File: src/rtl/writeback_select_pipe.sv
// Write-back source selector with a registered output stage.
// Chooses one of NUM_SRC packed sources or late memory data, waits for memory
// loads with a bounded timeout, and flags illegal selects and memory timeouts.
module writeback_select_pipe #(
  parameter int unsigned WIDTH       = 32,
  parameter int unsigned NUM_SRC     = 4,
  parameter int unsigned SEL_W       = 4,
  parameter int unsigned MEM_SEL     = 15,
  parameter int unsigned RADDR_W     = 5,
  parameter int unsigned MEM_TIMEOUT = 15
) (
  input  logic                     clock,
  input  logic                     reset_n,
  input  logic                     flush,
  input  logic                     in_valid,
  output logic                     in_ready,
  input  logic [SEL_W-1:0]         in_sel,
  input  logic [NUM_SRC*WIDTH-1:0] in_data,
  input  logic [RADDR_W-1:0]       in_rd,
  input  logic                     in_we,
  input  logic                     mem_valid,
  input  logic [WIDTH-1:0]         mem_data,
  output logic                     out_valid,
  input  logic                     out_ready,
  output logic [WIDTH-1:0]         out_data,
  output logic [RADDR_W-1:0]       out_rd,
  output logic                     out_we,
  output logic                     sel_error,
  output logic                     timeout_error
);

  typedef enum logic [1:0] {StEmpty, StWaitMem, StFull} state_e;

  state_e             state_q;
  logic [7:0]         cnt_q;
  logic               pend_we_q;
  logic [WIDTH-1:0]   src_data;
  logic               src_hit;
  logic               mem_hit;
  logic               accept;
  logic               wr_en;

  // Ready depends only on state, out_ready and flush so upstream sees no loop.
  always_comb begin
    in_ready = 1'b0;
    if (!flush) begin
      unique case (state_q)
        StEmpty: in_ready = 1'b1;
        StFull:  in_ready = out_ready;
        default: in_ready = 1'b0;
      endcase
    end
  end

  // Decode the select into a source slice; loop form avoids an out-of-range index.
  always_comb begin
    src_data = '0;
    src_hit  = 1'b0;
    for (int k = 0; k < int'(NUM_SRC); k++) begin
      if (in_sel == SEL_W'(k)) begin
        src_data = in_data[k*WIDTH +: WIDTH];
        src_hit  = 1'b1;
      end
    end
  end

  assign mem_hit = (in_sel == SEL_W'(MEM_SEL));
  assign accept  = in_valid && in_ready && !flush;
  assign wr_en   = in_we && (in_rd != '0);

  // Control FSM and registered result stage.
  always_ff @(posedge clock or negedge reset_n) begin
    if (!reset_n) begin
      state_q       <= StEmpty;
      cnt_q         <= '0;
      pend_we_q     <= 1'b0;
      out_valid     <= 1'b0;
      out_data      <= '0;
      out_rd        <= '0;
      out_we        <= 1'b0;
      sel_error     <= 1'b0;
      timeout_error <= 1'b0;
    end else if (flush) begin
      state_q   <= StEmpty;
      out_valid <= 1'b0;
      cnt_q     <= '0;
    end else if (accept) begin
      // Only reachable from EMPTY or FULL, which also covers back-to-back.
      out_rd <= in_rd;
      if (src_hit) begin
        out_data  <= src_data;
        out_we    <= wr_en;
        out_valid <= 1'b1;
        state_q   <= StFull;
      end else if (mem_hit && mem_valid) begin
        out_data  <= mem_data;
        out_we    <= wr_en;
        out_valid <= 1'b1;
        state_q   <= StFull;
      end else if (mem_hit) begin
        pend_we_q <= wr_en;
        out_we    <= 1'b0;
        out_valid <= 1'b0;
        cnt_q     <= '0;
        state_q   <= StWaitMem;
      end else begin
        out_data  <= '0;
        out_we    <= 1'b0;
        out_valid <= 1'b1;
        sel_error <= 1'b1;
        state_q   <= StFull;
      end
    end else begin
      unique case (state_q)
        StFull: begin
          if (out_ready) begin
            out_valid <= 1'b0;
            state_q   <= StEmpty;
          end
        end
        StWaitMem: begin
          // Data arriving on the expiry cycle still wins.
          if (mem_valid) begin
            out_data  <= mem_data;
            out_we    <= pend_we_q;
            out_valid <= 1'b1;
            state_q   <= StFull;
          end else if (cnt_q == 8'(MEM_TIMEOUT - 1)) begin
            out_data      <= '0;
            out_we        <= 1'b0;
            out_valid     <= 1'b1;
            timeout_error <= 1'b1;
            cnt_q         <= '0;
            state_q       <= StFull;
          end else begin
            cnt_q <= cnt_q + 8'd1;
          end
        end
        default: ;
      endcase
    end
  end

endmodule

File: config.mk
export PLATFORM = asap7
export DESIGN_NAME = writeback_select_pipe
export DESIGN_NICKNAME = d
export VERILOG_FILES = /design/src/rtl/writeback_select_pipe.sv
export SDC_FILE = /design/constraint.sdc
export NUM_CORES = 1
export LEC_CHECK = 0
export ABC_AREA = 0
export BUFFER_PORTS_ARGS = -buffer_cell BUFx2_ASAP7_75t_R
export CORE_MARGIN = 2
export CORE_UTILIZATION = 45
export CORNER = BC
export CTS_CLUSTER_DIAMETER = 20
export DETAILED_ROUTE_END_ITERATION = 12
export PLACE_DENSITY = 0.8
export REMOVE_ABC_BUFFERS = 1
export SYNTH_ARGS = -nofsm -noshare
export SYNTH_HDL_FRONTEND = slang
export SYNTH_SLANG_ARGS = --single-unit
File: constraint.sdc
# times in ps, capacitances in fF
create_clock -name clock -period 520 [get_ports clock]
set_clock_uncertainty 5 [all_clocks]
set_input_delay 104 -clock clock [delete_from_list [all_inputs] [get_ports clock]]
set_output_delay 104 -clock clock [all_outputs]
set_load 10 [all_outputs]
File: asap7_excerpts/config.mk
# From asap7/config.mk (excerpt)
# A value set with ?= is a default, which the design's own settings replace.
export DONT_USE_CELLS          = *x1p*_ASAP7* *xp*_ASAP7*
export DONT_USE_CELLS          += SDF* ICG*
export IO_PLACER_H             ?= M4
export IO_PLACER_V             ?= M5
export MIN_ROUTING_LAYER       ?= M2
export MIN_CLK_ROUTING_LAYER   ?= M4
export MAX_ROUTING_LAYER       ?= M7
File: asap7_excerpts/tech.lef
# From asap7/lef/asap7_tech_1x_201209.lef (excerpt)
LAYER M1
  TYPE ROUTING ;
  DIRECTION VERTICAL ;
  PITCH 0.036 ;
  WIDTH 0.018 ;
END M1
LAYER M2
  TYPE ROUTING ;
  DIRECTION HORIZONTAL ;
  WIDTH 0.018 ;
  PITCH 0.045 0.036 ;
END M2
LAYER M3
  TYPE ROUTING ;
  DIRECTION VERTICAL ;
  PITCH 0.036 ;
  WIDTH 0.018 ;
END M3
LAYER M4
  TYPE ROUTING ;
  DIRECTION HORIZONTAL ;
  PITCH 0.048 ;
  WIDTH 0.024 ;
END M4
LAYER M5
  TYPE ROUTING ;
  DIRECTION VERTICAL ;
  PITCH 0.048 ;
  WIDTH 0.024 ;
END M5
LAYER M6
  TYPE ROUTING ;
  DIRECTION HORIZONTAL ;
  PITCH 0.064 ;
  WIDTH 0.032 ;
END M6
LAYER M7
  TYPE ROUTING ;
  DIRECTION VERTICAL ;
  PITCH 0.064 ;
  WIDTH 0.032 ;
  TYPE ROUTING ;
  DIRECTION VERTICAL ;
END M7
# From asap7/lef/asap7sc7p5t_28_R_1x_220121a.lef (excerpt)
SITE asap7sc7p5t
  CLASS CORE ;
  SIZE 0.054 BY 0.270 ;
END asap7sc7p5t
File: asap7_excerpts/setRC.tcl
# From asap7/setRC.tcl (excerpt)
# Resistance in kohm and capacitance in fF, per um of wire. Final timing uses extracted values instead.
set_layer_rc -layer M2 -resistance 4.62311E-02 -capacitance 1.84542E-01
set_layer_rc -layer M3 -resistance 3.63251E-02 -capacitance 1.53955E-01
set_layer_rc -layer M4 -resistance 2.03083E-02 -capacitance 1.89434E-01
set_layer_rc -layer M5 -resistance 1.93005E-02 -capacitance 1.71593E-01
set_layer_rc -layer M6 -resistance 1.18619E-02 -capacitance 1.76146E-01
set_layer_rc -layer M7 -resistance 1.25311E-02 -capacitance 1.47030E-01
set_wire_rc -signal -resistance 3.23151E-02 -capacitance 1.73323E-01
set_wire_rc -clock -resistance 5.13971E-02 -capacitance 1.44549E-01
File: asap7_excerpts/cells.lib
/* Excerpt of the cell library that the flow read, with its values unchanged. It holds, for a
   selection of cell families, the type with the most instances after synthesis of run 1. It also
   covers part of the worst setup path after synthesis of run 1. Delay tables are given for some
   arcs of that path, cut to the rows and columns near its slews and loads. Of an arc's conditions,
   only those that set its delay on the path are kept. All files have the units and conditions of
   the first. Everything else is left out. */
/* asap7/lib/NLDM/asap7sc7p5t_AO_RVT_FF_nldm_211120.lib.gz */
library (asap7sc7p5t_AO_RVT_FF_nldm_211120) {
  delay_model : table_lookup;
  capacitive_load_unit (1,ff);
  leakage_power_unit : "1pW";
  time_unit : "1ps";
  voltage_unit : "1V";
  nom_temperature : 0;
  nom_voltage : 0.77;
  operating_conditions (PVT_0P77V_0C) {
    process : 1;
    temperature : 0;
    voltage : 0.77;
  }
  cell (AO21x1_ASAP7_75t_R) {
    area : 0.08748;
    leakage_power () {
      value : 82.0151;
    }
    pin (Y) {
      direction : output;
      function : "(A1 * A2) + (B)";
    }
    pin (A1) {
      direction : input;
      capacitance : 0.620008;
      rise_capacitance : 0.620008;
      fall_capacitance : 0.611597;
    }
    pin (A2) {
      direction : input;
      capacitance : 0.634173;
      rise_capacitance : 0.634173;
      fall_capacitance : 0.634001;
    }
    pin (B) {
      direction : input;
      capacitance : 0.634463;
      rise_capacitance : 0.626818;
      fall_capacitance : 0.634463;
    }
  }
}
/* asap7/lib/NLDM/asap7sc7p5t_INVBUF_RVT_FF_nldm_220122.lib.gz */
library (asap7sc7p5t_INVBUF_RVT_FF_nldm_211120) {
  lu_table_template (delay_template_7x7_x1) {
    variable_1 : input_net_transition;
    variable_2 : total_output_net_capacitance;
  }
  cell (BUFx6f_ASAP7_75t_R) {
    area : 0.1458;
    pin (Y) {
      direction : output;
      function : "A";
      timing () {
        related_pin : "A";
        timing_sense : positive_unate;
        timing_type : combinational;
        cell_fall (delay_template_7x7_x1) {
          index_1 ("5, 10, 20, 40");
          index_2 ("2.88, 5.76");
          values ( \
            "11.6621, 13.293", \
            "13.3651, 14.9841", \
            "16.4406, 18.0847", \
            "20.8547, 22.59" \
          );
        }
      }
    }
    pin (A) {
      direction : input;
      capacitance : 1.33316;
      rise_capacitance : 1.33316;
      fall_capacitance : 1.32962;
    }
  }
  cell (INVx1_ASAP7_75t_R) {
    area : 0.04374;
    leakage_power () {
      value : 32.6162;
    }
    pin (Y) {
      direction : output;
      function : "!A";
    }
    pin (A) {
      direction : input;
      capacitance : 0.683716;
      rise_capacitance : 0.683678;
      fall_capacitance : 0.683716;
    }
  }
}
/* asap7/lib/NLDM/asap7sc7p5t_OA_RVT_FF_nldm_211120.lib.gz */
library (asap7sc7p5t_OA_RVT_FF_nldm_211120) {
  lu_table_template (delay_template_7x7_x1) {
    variable_1 : input_net_transition;
    variable_2 : total_output_net_capacitance;
  }
  cell (OA211x2_ASAP7_75t_R) {
    area : 0.11664;
    pin (Y) {
      direction : output;
      function : "(A1 * B * C) + (A2 * B * C)";
      timing () {
        related_pin : "B";
        timing_sense : positive_unate;
        timing_type : combinational;
        when : "(A1 * A2 * C)";
        cell_fall (delay_template_7x7_x1) {
          index_1 ("5, 10, 20");
          index_2 ("1.44, 2.88");
          values ( \
            "25.5709, 28.4498", \
            "27.1545, 30.0301", \
            "30.2822, 33.1619" \
          );
        }
      }
    }
    pin (A1) {
      direction : input;
      capacitance : 0.541166;
      rise_capacitance : 0.536639;
      fall_capacitance : 0.541166;
    }
    pin (A2) {
      direction : input;
      capacitance : 0.570419;
      rise_capacitance : 0.570067;
      fall_capacitance : 0.570419;
    }
    pin (B) {
      direction : input;
      capacitance : 0.437017;
      rise_capacitance : 0.437017;
      fall_capacitance : 0.430291;
    }
    pin (C) {
      direction : input;
      capacitance : 0.447261;
      rise_capacitance : 0.447261;
      fall_capacitance : 0.439142;
    }
  }
  cell (OAI21x1_ASAP7_75t_R) {
    area : 0.11664;
    pin (Y) {
      direction : output;
      function : "(!A1 * !A2) + (!B)";
      timing () {
        related_pin : "A2";
        timing_sense : negative_unate;
        timing_type : combinational;
        cell_rise (delay_template_7x7_x1) {
          index_1 ("10, 20, 40");
          index_2 ("0.72, 1.44, 2.88");
          values ( \
            "8.79694, 10.7015, 14.4116", \
            "10.6223, 12.7978, 16.8088", \
            "13.2696, 15.9262, 20.5735" \
          );
        }
      }
    }
    pin (A1) {
      direction : input;
      capacitance : 1.23921;
      rise_capacitance : 1.23921;
      fall_capacitance : 1.22492;
    }
    pin (A2) {
      direction : input;
      capacitance : 1.07892;
      rise_capacitance : 1.07761;
      fall_capacitance : 1.07892;
    }
    pin (B) {
      direction : input;
      capacitance : 1.37889;
      rise_capacitance : 1.37827;
      fall_capacitance : 1.37889;
    }
  }
}
/* asap7/lib/NLDM/asap7sc7p5t_SIMPLE_RVT_FF_nldm_211120.lib.gz */
library (asap7sc7p5t_SIMPLE_RVT_FF_nldm_250407) {
  lu_table_template (delay_template_7x7) {
    variable_1 : input_net_transition;
    variable_2 : total_output_net_capacitance;
  }
  cell (AND4x2_ASAP7_75t_R) {
    area : 0.11664;
    pin (Y) {
      direction : output;
      function : "(A * B * C * D)";
      timing () {
        related_pin : "D";
        timing_sense : positive_unate;
        timing_type : combinational;
        cell_fall (delay_template_7x7) {
          index_1 ("5, 10, 20");
          index_2 ("1.44, 2.88");
          values ( \
            "13.6586, 15.8453", \
            "15.3829, 17.5674", \
            "18.686, 20.855" \
          );
        }
      }
    }
    pin (A) {
      direction : input;
      capacitance : 0.656848;
      rise_capacitance : 0.655768;
      fall_capacitance : 0.656848;
    }
    pin (B) {
      direction : input;
      capacitance : 0.613642;
      rise_capacitance : 0.613642;
      fall_capacitance : 0.602716;
    }
    pin (C) {
      direction : input;
      capacitance : 0.611367;
      rise_capacitance : 0.611367;
      fall_capacitance : 0.600087;
    }
    pin (D) {
      direction : input;
      capacitance : 0.629098;
      rise_capacitance : 0.629098;
      fall_capacitance : 0.616871;
    }
  }
  cell (OR5x1_ASAP7_75t_R) {
    area : 0.11664;
    pin (Y) {
      direction : output;
      function : "(A) + (B) + (C) + (D) + (E)";
      timing () {
        related_pin : "E";
        timing_sense : positive_unate;
        timing_type : combinational;
        cell_fall (delay_template_7x7) {
          index_1 ("5, 10, 20");
          index_2 ("0.72, 1.44");
          values ( \
            "31.5083, 34.6834", \
            "32.3439, 35.5111", \
            "33.7983, 36.968" \
          );
        }
      }
    }
    pin (A) {
      direction : input;
      capacitance : 0.56734;
      rise_capacitance : 0.56734;
      fall_capacitance : 0.565436;
    }
    pin (B) {
      direction : input;
      capacitance : 0.522478;
      rise_capacitance : 0.511084;
      fall_capacitance : 0.522478;
    }
    pin (C) {
      direction : input;
      capacitance : 0.520474;
      rise_capacitance : 0.508527;
      fall_capacitance : 0.520474;
    }
    pin (D) {
      direction : input;
      capacitance : 0.52088;
      rise_capacitance : 0.508005;
      fall_capacitance : 0.52088;
    }
    pin (E) {
      direction : input;
      capacitance : 0.561649;
      rise_capacitance : 0.547954;
      fall_capacitance : 0.561649;
    }
  }
}
/* asap7/lib/NLDM/asap7sc7p5t_SEQ_RVT_FF_nldm_220123.lib */
library (asap7sc7p5t_SEQ_RVT_FF_nldm_220123) {
  cell (DFFASRHQNx1_ASAP7_75t_R) {
    area : 0.37908;
    leakage_power () {
      value : 190.671;
    }
    pin (QN) {
      direction : output;
      function : "IQN";
    }
    pin (CLK) {
      direction : input;
      capacitance : 0.503152;
      rise_capacitance : 0.503152;
      fall_capacitance : 0.502958;
    }
    pin (D) {
      direction : input;
      capacitance : 0.623429;
      rise_capacitance : 0.623429;
      fall_capacitance : 0.620511;
    }
    pin (RESETN) {
      direction : input;
      capacitance : 0.802909;
      rise_capacitance : 0.802909;
      fall_capacitance : 0.800303;
    }
    pin (SETN) {
      direction : input;
      capacitance : 1.16446;
      rise_capacitance : 1.16211;
      fall_capacitance : 1.16446;
    }
    ff (IQN,IQNN) {
      clear : "!SETN";
      clocked_on : "CLK";
      next_state : "!D";
      preset : "!RESETN";
    }
  }
}
# [Cells and area after synthesis of run 1, for the excerpt's cell types]
[synth_cells_by_type] cell="INVx1" n=55 area_um2=2.406
[synth_cells_by_type] cell="DFFASRHQNx1" n=51 area_um2=19.333
[synth_cells_by_type] cell="AO21x1" n=49 area_um2=4.287
[synth_cells_by_type] cell="OAI21x1" n=34 area_um2=3.966
[synth_cells_by_type] cell="BUFx6f" n=4 area_um2=0.583
[synth_cells_by_type] cell="OA211x2" n=4 area_um2=0.467
[synth_cells_by_type] cell="OR5x1" n=4 area_um2=0.467
[synth_cells_by_type] cell="AND4x2" n=1 area_um2=0.117
[synth_cells_by_type] cell="types not in the excerpt (19)" n=218 area_um2=23.211
[synth_cells_by_type] cell="total" n=420 area_um2=54.835

# [Worst setup path after synthesis of run 1, arc by arc]
# No wires, ideal clock.
[synth_path_start] path_type="input to register" input_arrival_ps=104.0
[synth_path_arcs] cell="AND4x2" arc="D->Y" edges="fall->fall" input_transition_ps=0.0 output_load_fF=2.22 arc_delay_ps=13.1
[synth_path_arcs] cell="OR5x1" arc="E->Y" edges="fall->fall" input_transition_ps=8.7 output_load_fF=0.69 arc_delay_ps=32.0
[synth_path_arcs] cell="BUFx3" arc="A->Y" edges="fall->fall" input_transition_ps=11.2 output_load_fF=5.32 arc_delay_ps=18.1
[synth_path_arcs] cell="OA211x2" arc="B->Y" edges="fall->fall" input_transition_ps=12.1 output_load_fF=1.33 arc_delay_ps=27.6
[synth_path_arcs] cell="BUFx6f" arc="A->Y" edges="fall->fall" input_transition_ps=11.0 output_load_fF=5.35 arc_delay_ps=15.1
[synth_path_arcs] cell="BUFx3" arc="A->Y" edges="fall->fall" input_transition_ps=8.0 output_load_fF=10.79 arc_delay_ps=21.7
[synth_path_arcs] cell="OAI21x1" arc="A2->Y" edges="fall->rise" input_transition_ps=20.8 output_load_fF=0.64 arc_delay_ps=10.5
[synth_path_arcs] cell="OA21x2" arc="B->Y" edges="rise->rise" input_transition_ps=15.8 output_load_fF=0.62 arc_delay_ps=16.7
[synth_path_end] t_arrival_ps=258.7 required_ps=500.3 slack_ps=241.6

==> metrics.cfg, run 1 <==
[placed_design]
gp_congestion = 0.571
io_buffers = 217
dp_hpwl_um = 1480
dp_cells = 732

[job]
cap_violations = 0

[clock_network]
hold_buffers = 0
cts_setup_buffers = 0
clock_latency_ps = 43
cts-root-buf = BUFx4
cts_buffer_depth = 2
numCtsBuffers = 5
cts_tree = done
ctsHtreeMaxLevel = 2
cts_resized = 0
clkSinkCount = 51
path_clk_slew_ps = 19

[setup_path]
cp.required_ps = 545
timing.rr.start = state_q[0]
slowest_stage = OA211x2
path_max_fanout = 35
max_stage_delay_ps = 70
startpoint_type = input port
crit_chain = BUFx2 > AND4x2 > OR5x1 > OA211x2 > OR2x6 > OA21x2
arrival_ps = 391
rrSetupSlack_ps = 219
rr_endpoint = out_data[5]
end_kind = flop
ff2ff_path_depth = 5
critPathKind = input port to flop

[yosys]
synth_cell_types = 27
synth_area_sq_um = 54.8
synthArstFlopShare = 1.00
seq_area_frac_synth = 0.353
synthAdderAreaFrac = 0
synth_flop_cell = DFFASRHQNx1
synth-simple-area-share = 0.140
synth_comb_area_leader = compound AO/OA/AOI/OAI gates
ys_ff_latch = 51
yosysWarnings = 1
synth_compound_area_frac = 0.405
avgSynthCellArea_sq_um = 0.131
syn_inst = 420
synth_xor_area_frac = 0

[drt]
wl_m2_um = 531
drtIter0Drc = 193
routed_wirelength_um = 1810
vias = 5430
dr.pass1.iters = 4
m4_length_um = 329
postRouteAntennaNets = 0
via_per_inst = 7.36
route.m3.wl_um = 779
wl_per_cell_um = 2.46
drc_errors = 0

[grt]
grt_pass1_vias = 5142
grtUsageTotal = 0.0931
grt_max_degree = 52
grt_pass1_wl_um = 2730
grt_overflow = 0

[worst_hold_path]
min_path_cells = 1
hold_end = timeout_error
min_path_type = flop to flop
min_from = timeout_error

[die]
coreArea_sq_um = 118
initial_core_util = 0.463
die_w_um = 15.0
core.rowCount = 40
die_y_um = 15.0
num_io_pins = 218
die-area_sq_um = 226

[cells_and_area]
layout-drive-gt1-share = 0.521
multiInputGateArea_sq_um = 29.9
antennaDiodeCount = 0
layout.cells.non_filler = 738
fin_nets = 835
area_growth_pct = 33.0
seqCellArea_sq_um = 19.3
n_fill_cell = 633

[timing]
fmax_mhz = 2730
hold_viol = 0
rsz0062_at_grt = no
relSlewSlack = 0.371
period_needed_ps = 366
worst_slew_pin_slew_ps = 201
tns_ps = 0
fin_crit_sh = 0.703
drv_slew = 0
whs_ps = 32.7
setup_violations = 0

[outcome]
status = finished, final reports clean

[power]
irDropWorstVdd_mv = 2.82
power.total_uw = 497
power_density_mw_per_mm2 = 6820
p_leak_nw = 36.9

[power by group]
| group | internal, mW | switching (mW) | leakage [nW] |
|---|---|---|---|
| registers | 0.152 | 0.0198 | 5.93 |
| clock network | 0.0246 | 0.0455 | 0.446 |
| logic | 0.100 | 0.155 | 30.5 |
[sequential cells by signal, summed over array words and instances, names as in the netlist]
register,cells
timeout_error,1
sel_error,1
state_q,2
out_data,32
cnt_q,8
out_rd,5
pend_we_q,1
out_we,1
[routing by layer]
| metal | share of wire | GRT usage | up-vias |
|---|---|---|---|
| M3 | 0.43 | 0.168 | 554 |
| M1 | - | - | 1993 |
| M2 | 0.29 | 0.171 | 2755 |
| M7 | 0 | 0 | - |
| M6 | 0 | 0 | 0 |
| M4 | 0.18 | 0.0688 | 128 |
| M5 | 0.096 | 0.0562 | 0 |
[critical path: cells and delay by family]
kind	cells	cell delay [ps]
and+or+nand+nor	3	124
AOI/OAI and AO/OA	2	93
buffers and inverters	1	44
[final cells by class]
cell class,count,share of cell area
flip-flops and latches,51,0.265
inverters,55,0.0330
tie cells,51,0.0306
repair buffers,220,0.221
well taps,80,0.0320
clock buffers,5,0.00700
multi-input cells,275,0.411
clock inverters,1,0.00120
[cells by family (layout without fill, tap and decap cells)]
family | count (synthesis) | after routing
DFF | 51 | 51
buffers and inverters | 93 | 281
and+or+nand+nor | 84 | 84
other | 1 | 51
AOI/OAI and AO/OA | 191 | 191
[layout by cell type, fill, tap and decap left out, types with 2 or more instances in the layout]
master       instances
OAI21x1             34
BUFx4                5
OR3x1                7
OA21x2              36
DFFASRHQNx1         51
OR4x1                3
INVx1               55
BUFx3                3
NAND2x1              6
AO21x1              49
BUFx2              217
AND4x1               3
AND2x2              41
AO222x2             32
TIEHIx1             51
OR5x1                4
AO32x1              32
OA211x2              4
OR2x2                2
NOR2x1               6
AND3x1               9
AOI21x1              2
[Yosys cell counts, types with 2 or more instances]
cell type,count,area share
INVx1,55,0.044
DFFASRHQNx1,51,0.35
AO21x1,49,0.078
AND2x2,41,0.065
OA21x2,36,0.067
OAI21x1,34,0.072
AO222x2,32,0.10
AO32x1,32,0.068
BUFx2,30,0.040
AND3x1,9,0.014
OR3x1,7,0.011
NAND2x1,6,0.0096
NOR2x1,6,0.0096
BUFx3,4,0.0064
BUFx6f,4,0.011
OA211x2,4,0.0085
OR5x1,4,0.0085
AND4x1,3,0.0056
OR4x1,3,0.0056
AOI21x1,2,0.0043
OR2x2,2,0.0032
[worst max-delay path by stage]
stage	startpoint	endpoint	slack, ps	depth (start not counted)
floorplan	flush	out_data[0]	151	5
global placement	in_sel[0]	out_data[13]	122	6
detailed placement	in_sel[0]	out_data[27]	116	6
CTS	in_sel[0]	out_data[30]	162	6
global route	in_sel[0]	out_data[0]	153	6
finish	in_sel[0]	out_data[0]	154	6
[metrics by stage]
| step | util | setup slack (ps) | cell area (sq um) |
|---|---|---|---|
| 3_3_place_gp | 0.611 | 122 | 72.3 |
| 6_report | 0.616 | 154 | 72.9 |
| 2_1_floorplan | - | 151 | 53.9 |
| 5_1_grt | 0.616 | 153 | 72.9 |
| 3_5_place_dp | 0.611 | 116 | 72.3 |
| 4_1_cts | 0.616 | 162 | 72.9 |
Power figures use the tool's default switching activity.
==> run 2, diff against run 1 <==
clock period = 370 ps   (was 520 ps; I/O delays follow)
==> metrics.cfg, run 2 (synthesis gave the netlist of run 1 again) <==
[outcome]
status = finished, final reports clean  ; unchanged

[cells_and_area]
final_common_cell = BUFx2  ; unchanged
fin_nets = 841  ; was 835
seqCellArea_sq_um = 19.3  ; unchanged
layout-drive-gt1-share = 0.526  ; was 0.521
top_regs = out_data (32), cnt_q (8), out_rd (5)  ; unchanged
antennaDiodeCount = 0  ; unchanged
multiInputGateArea_sq_um = 29.9  ; unchanged
regMostFlops = out_data  ; unchanged
largest_reg_flops = 32  ; unchanged
layout_common_cells = 218 x BUFx2, 55 x INVx1, 51 x DFFASRHQNx1, 51 x TIEHIx1, 49 x AO21x1  ; was 217 x BUFx2, 55 x INVx1, 51 x DFFASRHQNx1, 51 x TIEHIx1, 49 x AO21x1
area_growth_pct = 34.1  ; was 33.0%
n_fill_cell = 702  ; was 633

[setup_path]
critPathKind = input port to flop  ; unchanged
end_kind = flop  ; unchanged
startpoint_type = input port  ; unchanged
path_max_fanout = 34  ; was 35
rr_endpoint = state_q[1]  ; was out_data[5]
rrSetupSlack_ps = 76  ; was 219 ps
cp.required_ps = 406  ; was 545 ps
crit_top_cell = BUFx3
slowest_stage = AO222x2  ; was OA211x2
crit_chain = BUFx2 > BUFx3 > INVx1 > BUFx3 > AND3x1 > BUFx3 > AO222x2 > AO32x1 > OA21x2  ; was BUFx2 > AND4x2 > OR5x1 > OA211x2 > OR2x6 > OA21x2
arrival_ps = 332  ; was 391 ps
max_stage_delay_ps = 42  ; was 70 ps
timing.rr.start = state_q[0]  ; unchanged
ff2ff_path_depth = 5  ; unchanged

[die]
core.rowCount = 40  ; unchanged
initial_core_util = 0.463  ; unchanged
die-area_sq_um = 226  ; unchanged
coreArea_sq_um = 118  ; unchanged
num_io_pins = 218  ; unchanged
die_w_um = 15.0  ; unchanged
die_y_um = 15.0  ; unchanged

[grt]
grt_max_degree = 52  ; unchanged
grt_pass1_vias = 5150  ; was 5142
grtUsageTotal = 0.0969  ; was 0.0931
grt_overflow = 0  ; unchanged
grt_pass1_wl_um = 2810  ; was 2730 um

[clock_network]
cts-root-buf = BUFx4  ; unchanged
numCtsBuffers = 5  ; unchanged
cts_tree = done  ; unchanged
ctsHtreeMaxLevel = 2  ; unchanged
path_clk_slew_ps = 21  ; was 19 ps
cts_buffer_depth = 2  ; unchanged
cts_setup_buffers = 0  ; unchanged
hold_buffers = 0  ; unchanged
clkSinkCount = 51  ; unchanged
cts_resized = 0  ; unchanged
clock_latency_ps = 43  ; about the same

[worst_hold_path]
min_from = sel_error  ; was timeout_error
hold_end = sel_error  ; was timeout_error
min_path_type = flop to flop  ; unchanged
min_path_cells = 1  ; unchanged

[drt]
dr.pass1.iters = 4  ; unchanged
via_per_inst = 7.30  ; was 7.36
vias = 5440  ; was 5430
drtIter0Drc = 212  ; was 193
wl_per_cell_um = 2.53  ; was 2.46 um
postRouteAntennaNets = 0  ; unchanged
routed_wirelength_um = 1890  ; was 1810 um
drc_errors = 0  ; unchanged

[placed_design]
io_buffers = 217  ; unchanged
dp_hpwl_um = 1540  ; was 1480 um
gp_congestion = 0.593  ; was 0.571

[timing]
whs_ps = 32.4  ; was 32.7 ps
hold_viol = 0  ; unchanged
worst_slew_pin_slew_ps = 178  ; was 201 ps
period_needed_ps = 296
drv_slew = 0  ; unchanged
fmax_mhz = 3380
rsz0062_at_grt = no  ; unchanged
relSlewSlack = 0.442  ; was 0.371
fin_crit_sh = 0.800
tns_ps = 0  ; unchanged
setup_violations = 0  ; unchanged

[power]
p_leak_nw = 37.5  ; was 36.9 nW
irDropWorstVdd_mv = 3.93  ; was 2.82 mV
power_density_mw_per_mm2 = 9570  ; was 6820 mW/mm^2

[job]
cap_violations = 0  ; unchanged

==> run 2: routing by layer <==
| layer | wire length [um] | share of wire | global-route usage | vias to the layer above |
|---|---|---|---|---|
| M7 | 0 | 0 | 0 | - |
| M6 | 0 | 0 | 0 | 0 |
| M5 | 172 | 0.091 | 0.0548 | 0 |
| M4 | 323 | 0.17 | 0.0696 | 122 |
| M3 | 829 | 0.44 | 0.180 | 505 |
| M2 | 560 | 0.30 | 0.176 | 2807 |
| M1 | - | - | - | 2006 |
==> run 2: area by class of cell <==
class                           count  area share
Multi-Input combinational cell    275       0.407
Sequential cell                    51       0.263
Timing Repair Buffer              226       0.227
Inverter                           55      0.0327
Tap cell                           80      0.0317
Tie cell                           51      0.0303
Clock buffer                        6     0.00793
Clock inverter                      1    0.000991
==> run 2: through the flow <==
stage | cells | util | instance area [sq um] | total power [mW] | setup WS [ps]
after global placement | 738 | 0.616 | 72.9 | 0.604 | 50.8
after floorplan | 432 | - | 53.9 | 0.496 | 31.0
final | 745 | 0.621 | 73.6 | 0.704 | 73.9
after detailed placement | 738 | 0.616 | 72.9 | 0.607 | 46.2
after global routing | 745 | 0.621 | 73.6 | 0.724 | 68.5
after CTS | 745 | 0.621 | 73.6 | 0.706 | 89.3
==> run 2: worst max-delay path by stage <==
stage	start	to	depth (start not counted)
after floorplan	flush	out_data[0]	5
after global placement	in_sel[0]	out_data[17]	9
after detailed placement	in_sel[0]	out_data[29]	9
after CTS	state_q[0]	out_data[4]	6
after global routing	in_sel[0]	out_data[17]	9
final	in_sel[0]	out_data[13]	9
==> run 2: power breakdown <==
part           switching [mW]  internal (mW)  total [mW]
registers              0.0272          0.213       0.240
clock network          0.0654         0.0377       0.103
logic                   0.218          0.142       0.360
==> run 2: critical path: cells and delay by family <==
kind | cells | cell delay, ps
buf+inv | 5 | 118
compound gates | 3 | 83
simple gates | 1 | 22
==> run 3, diff against run 2 <==
clock period = 300 ps   (was 370 ps; I/O delays follow)
==> metrics.cfg, run 3 (synthesis gave the netlist of run 1 again) <==
[outcome]
status = finished, final reports clean  ; unchanged

[worst_hold_path]
min_path_type = input port to flop  ; was flop to flop
hold_end = state_q[1]  ; was sel_error
min_from = flush  ; was sel_error
min_path_cells = 3  ; was 1

[power]
clkPwrFrac = 0.175  ; was 0.146
seq_power_share = 0.330  ; was 0.341
p_int_uw = 511  ; was 393 uW
p_comb_frac = 0.495  ; was 0.512
p_leak_nw = 38.1  ; was 37.5 nW
switching_share = 0.432  ; was 0.442
switchingPower_uw = 388  ; was 311 uW
irDropWorstVdd_mv = 6.76  ; was 3.93 mV
power_density_mw_per_mm2 = 12100  ; was 9570 mW/mm^2
power.total_uw = 899  ; was 704 uW

[drt]
postRouteAntennaNets = 0  ; unchanged
m4_length_um = 336  ; was 323 um
wl_m2_um = 539  ; was 560 um
route.m3.wl_um = 825  ; was 829 um
dr.pass1.iters = 4  ; unchanged
vias = 5504  ; was 5440
wl_per_cell_um = 2.51  ; was 2.53 um
via_per_inst = 7.34  ; was 7.30
drc_errors = 0  ; unchanged
drtIter0Drc = 180  ; was 212
routed_wirelength_um = 1880  ; was 1890 um

[die]
initial_core_util = 0.463  ; unchanged
die_y_um = 15.0  ; unchanged
core.rowCount = 40  ; unchanged
die-area_sq_um = 226  ; unchanged
die_w_um = 15.0  ; unchanged
num_io_pins = 218  ; unchanged
coreArea_sq_um = 118  ; unchanged

[cells_and_area]
layout_common_cells = 217 x BUFx2, 55 x INVx1, 51 x DFFASRHQNx1, 51 x TIEHIx1, 49 x AO21x1  ; was 218 x BUFx2, 55 x INVx1, 51 x DFFASRHQNx1, 51 x TIEHIx1, 49 x AO21x1
layout.cells.non_filler = 750  ; was 745
antennaDiodeCount = 0  ; unchanged
layout-drive-gt1-share = 0.530  ; was 0.526
top_regs = out_data (32), cnt_q (8), out_rd (5)  ; unchanged
regMostFlops = out_data  ; unchanged
final_common_cell = BUFx2  ; unchanged
largest_reg_flops = 32  ; unchanged
fin_nets = 845  ; was 841
area_growth_pct = 35.2  ; was 34.1%

[setup_path]
rrSetupSlack_ps = 45  ; was 76 ps
max_stage_delay_ps = 56  ; was 42 ps
end_kind = flop  ; unchanged
cp.required_ps = 337  ; was 406 ps
path_max_fanout = 33  ; was 34
slowest_stage = DFFASRHQNx1  ; was AO222x2
ff2ff_path_depth = 6  ; was 5
arrival_ps = 292  ; was 332 ps
critPathKind = flop to flop  ; was input port to flop
timing.rr.start = cnt_q[1]  ; was state_q[0]
startpoint_type = flop  ; was input port
rr_endpoint = out_data[3]  ; was state_q[1]
crit_chain = OR3x1 > OR5x1 > OA211x2 > BUFx3 > OR2x6 > OA21x2  ; was BUFx2 > BUFx3 > INVx1 > BUFx3 > AND3x1 > BUFx3 > AO222x2 > AO32x1 > OA21x2

[timing]
fmax_mhz = 3930
rsz0062_at_grt = no  ; unchanged
fin_crit_sh = 0.849
relSlewSlack = 0.439  ; was 0.442
worst_slew_pin_slew_ps = 180  ; was 178 ps
tns_ps = 0  ; unchanged
setup_violations = 0  ; unchanged
period_needed_ps = 255
drv_slew = 0  ; unchanged
hold_viol = 0  ; unchanged

[clock_network]
clock_latency_ps = 44  ; was 43 ps
cts_resized = 0  ; unchanged
cts_tree = done  ; unchanged
ctsHtreeMaxLevel = 2  ; unchanged
cts_buffer_depth = 2  ; unchanged
clkSinkCount = 51  ; unchanged
path_clk_slew_ps = 22  ; was 21 ps
hold_buffers = 0  ; unchanged
cts_setup_buffers = 0  ; unchanged
numCtsBuffers = 5  ; unchanged
cts-root-buf = BUFx4  ; unchanged

[placed_design]
dp_hpwl_um = 1540  ; about the same
dp_cells = 742  ; was 738
gp_congestion = 0.580  ; was 0.593
io_buffers = 217  ; unchanged

[grt]
grt_pass1_vias = 5187  ; was 5150
use_m3 = 0.179  ; was 0.180
grt_max_degree = 52  ; unchanged
grt_overflow = 0  ; unchanged
grtUsageTotal = 0.0956  ; was 0.0969
m2_usage = 0.170  ; was 0.176
top_usage_layer = M3  ; unchanged
grt_pass1_wl_um = 2790  ; was 2810 um
m4_usage = 0.0679  ; was 0.0696

[job]
cap_violations = 0  ; unchanged

## run 3: worst max-delay path by stage
stage	depth (start not counted)	to	start
6_report	6	out_data[3]	cnt_q[1]
5_1_grt	6	out_data[3]	cnt_q[1]
4_1_cts	6	state_q[1]	cnt_q[1]
3_5_place_dp	7	state_q[1]	in_sel[0]
3_3_place_gp	7	state_q[1]	in_sel[0]
2_1_floorplan	5	out_data[0]	flush
## run 3: worst max-delay path: cells and delay by family, from the launching register on
kind / cells / cell delay (ps)
AO/OA/AOI/OAI: 2 / 54
flip-flops: 1 / 56
buffers and inverters: 1 / 24
AND/OR/NAND/NOR: 3 / 105
## run 3: per-stage QoR
stage / setup slack [ps] / utilization / area (sq um) / hold slack [ps]
detailed placement: 49.5 / 0.618 / 73.2 / 33.2
CTS: 49.4 / 0.626 / 74.1 / 27.7
global route: 41.1 / 0.626 / 74.1 / 28.7
finish: 45.4 / 0.626 / 74.1 / 29.4
floorplan: -25.0 / - / 53.9 / 30.9
global placement: 50.9 / 0.618 / 73.2 / 32.6
## run 3: power groups by stage
stage	combinational (mW)	clock [mW]	sequential, mW
global placement	0.442	0	0.302
CTS	0.447	0.158	0.297
floorplan	0.313	0	0.299
finish	0.445	0.157	0.297
detailed placement	0.446	0	0.303
global route	0.459	0.165	0.299
## run 3: final cells by class
class                           instances  area (sq um)
Tap cell                               80          2.33
Tie cell                               51          2.23
Clock buffer                            7         0.860
Fill cell                             631          44.3
Clock inverter                          1        0.0875
Inverter                               55          2.41
Timing Repair Buffer                  230          17.0
Sequential cell                        51          19.3
Multi-Input combinational cell        275          29.9
## run 3: routing by layer
| layer | part of all wire | vias to the layer above |
|---|---|---|
| M7 | 0 | - |
| M6 | 0 | 0 |
| M5 | 0.096 | 2 |
| M4 | 0.18 | 142 |
| M3 | 0.44 | 564 |
| M2 | 0.29 | 2781 |
| M1 | - | 2015 |
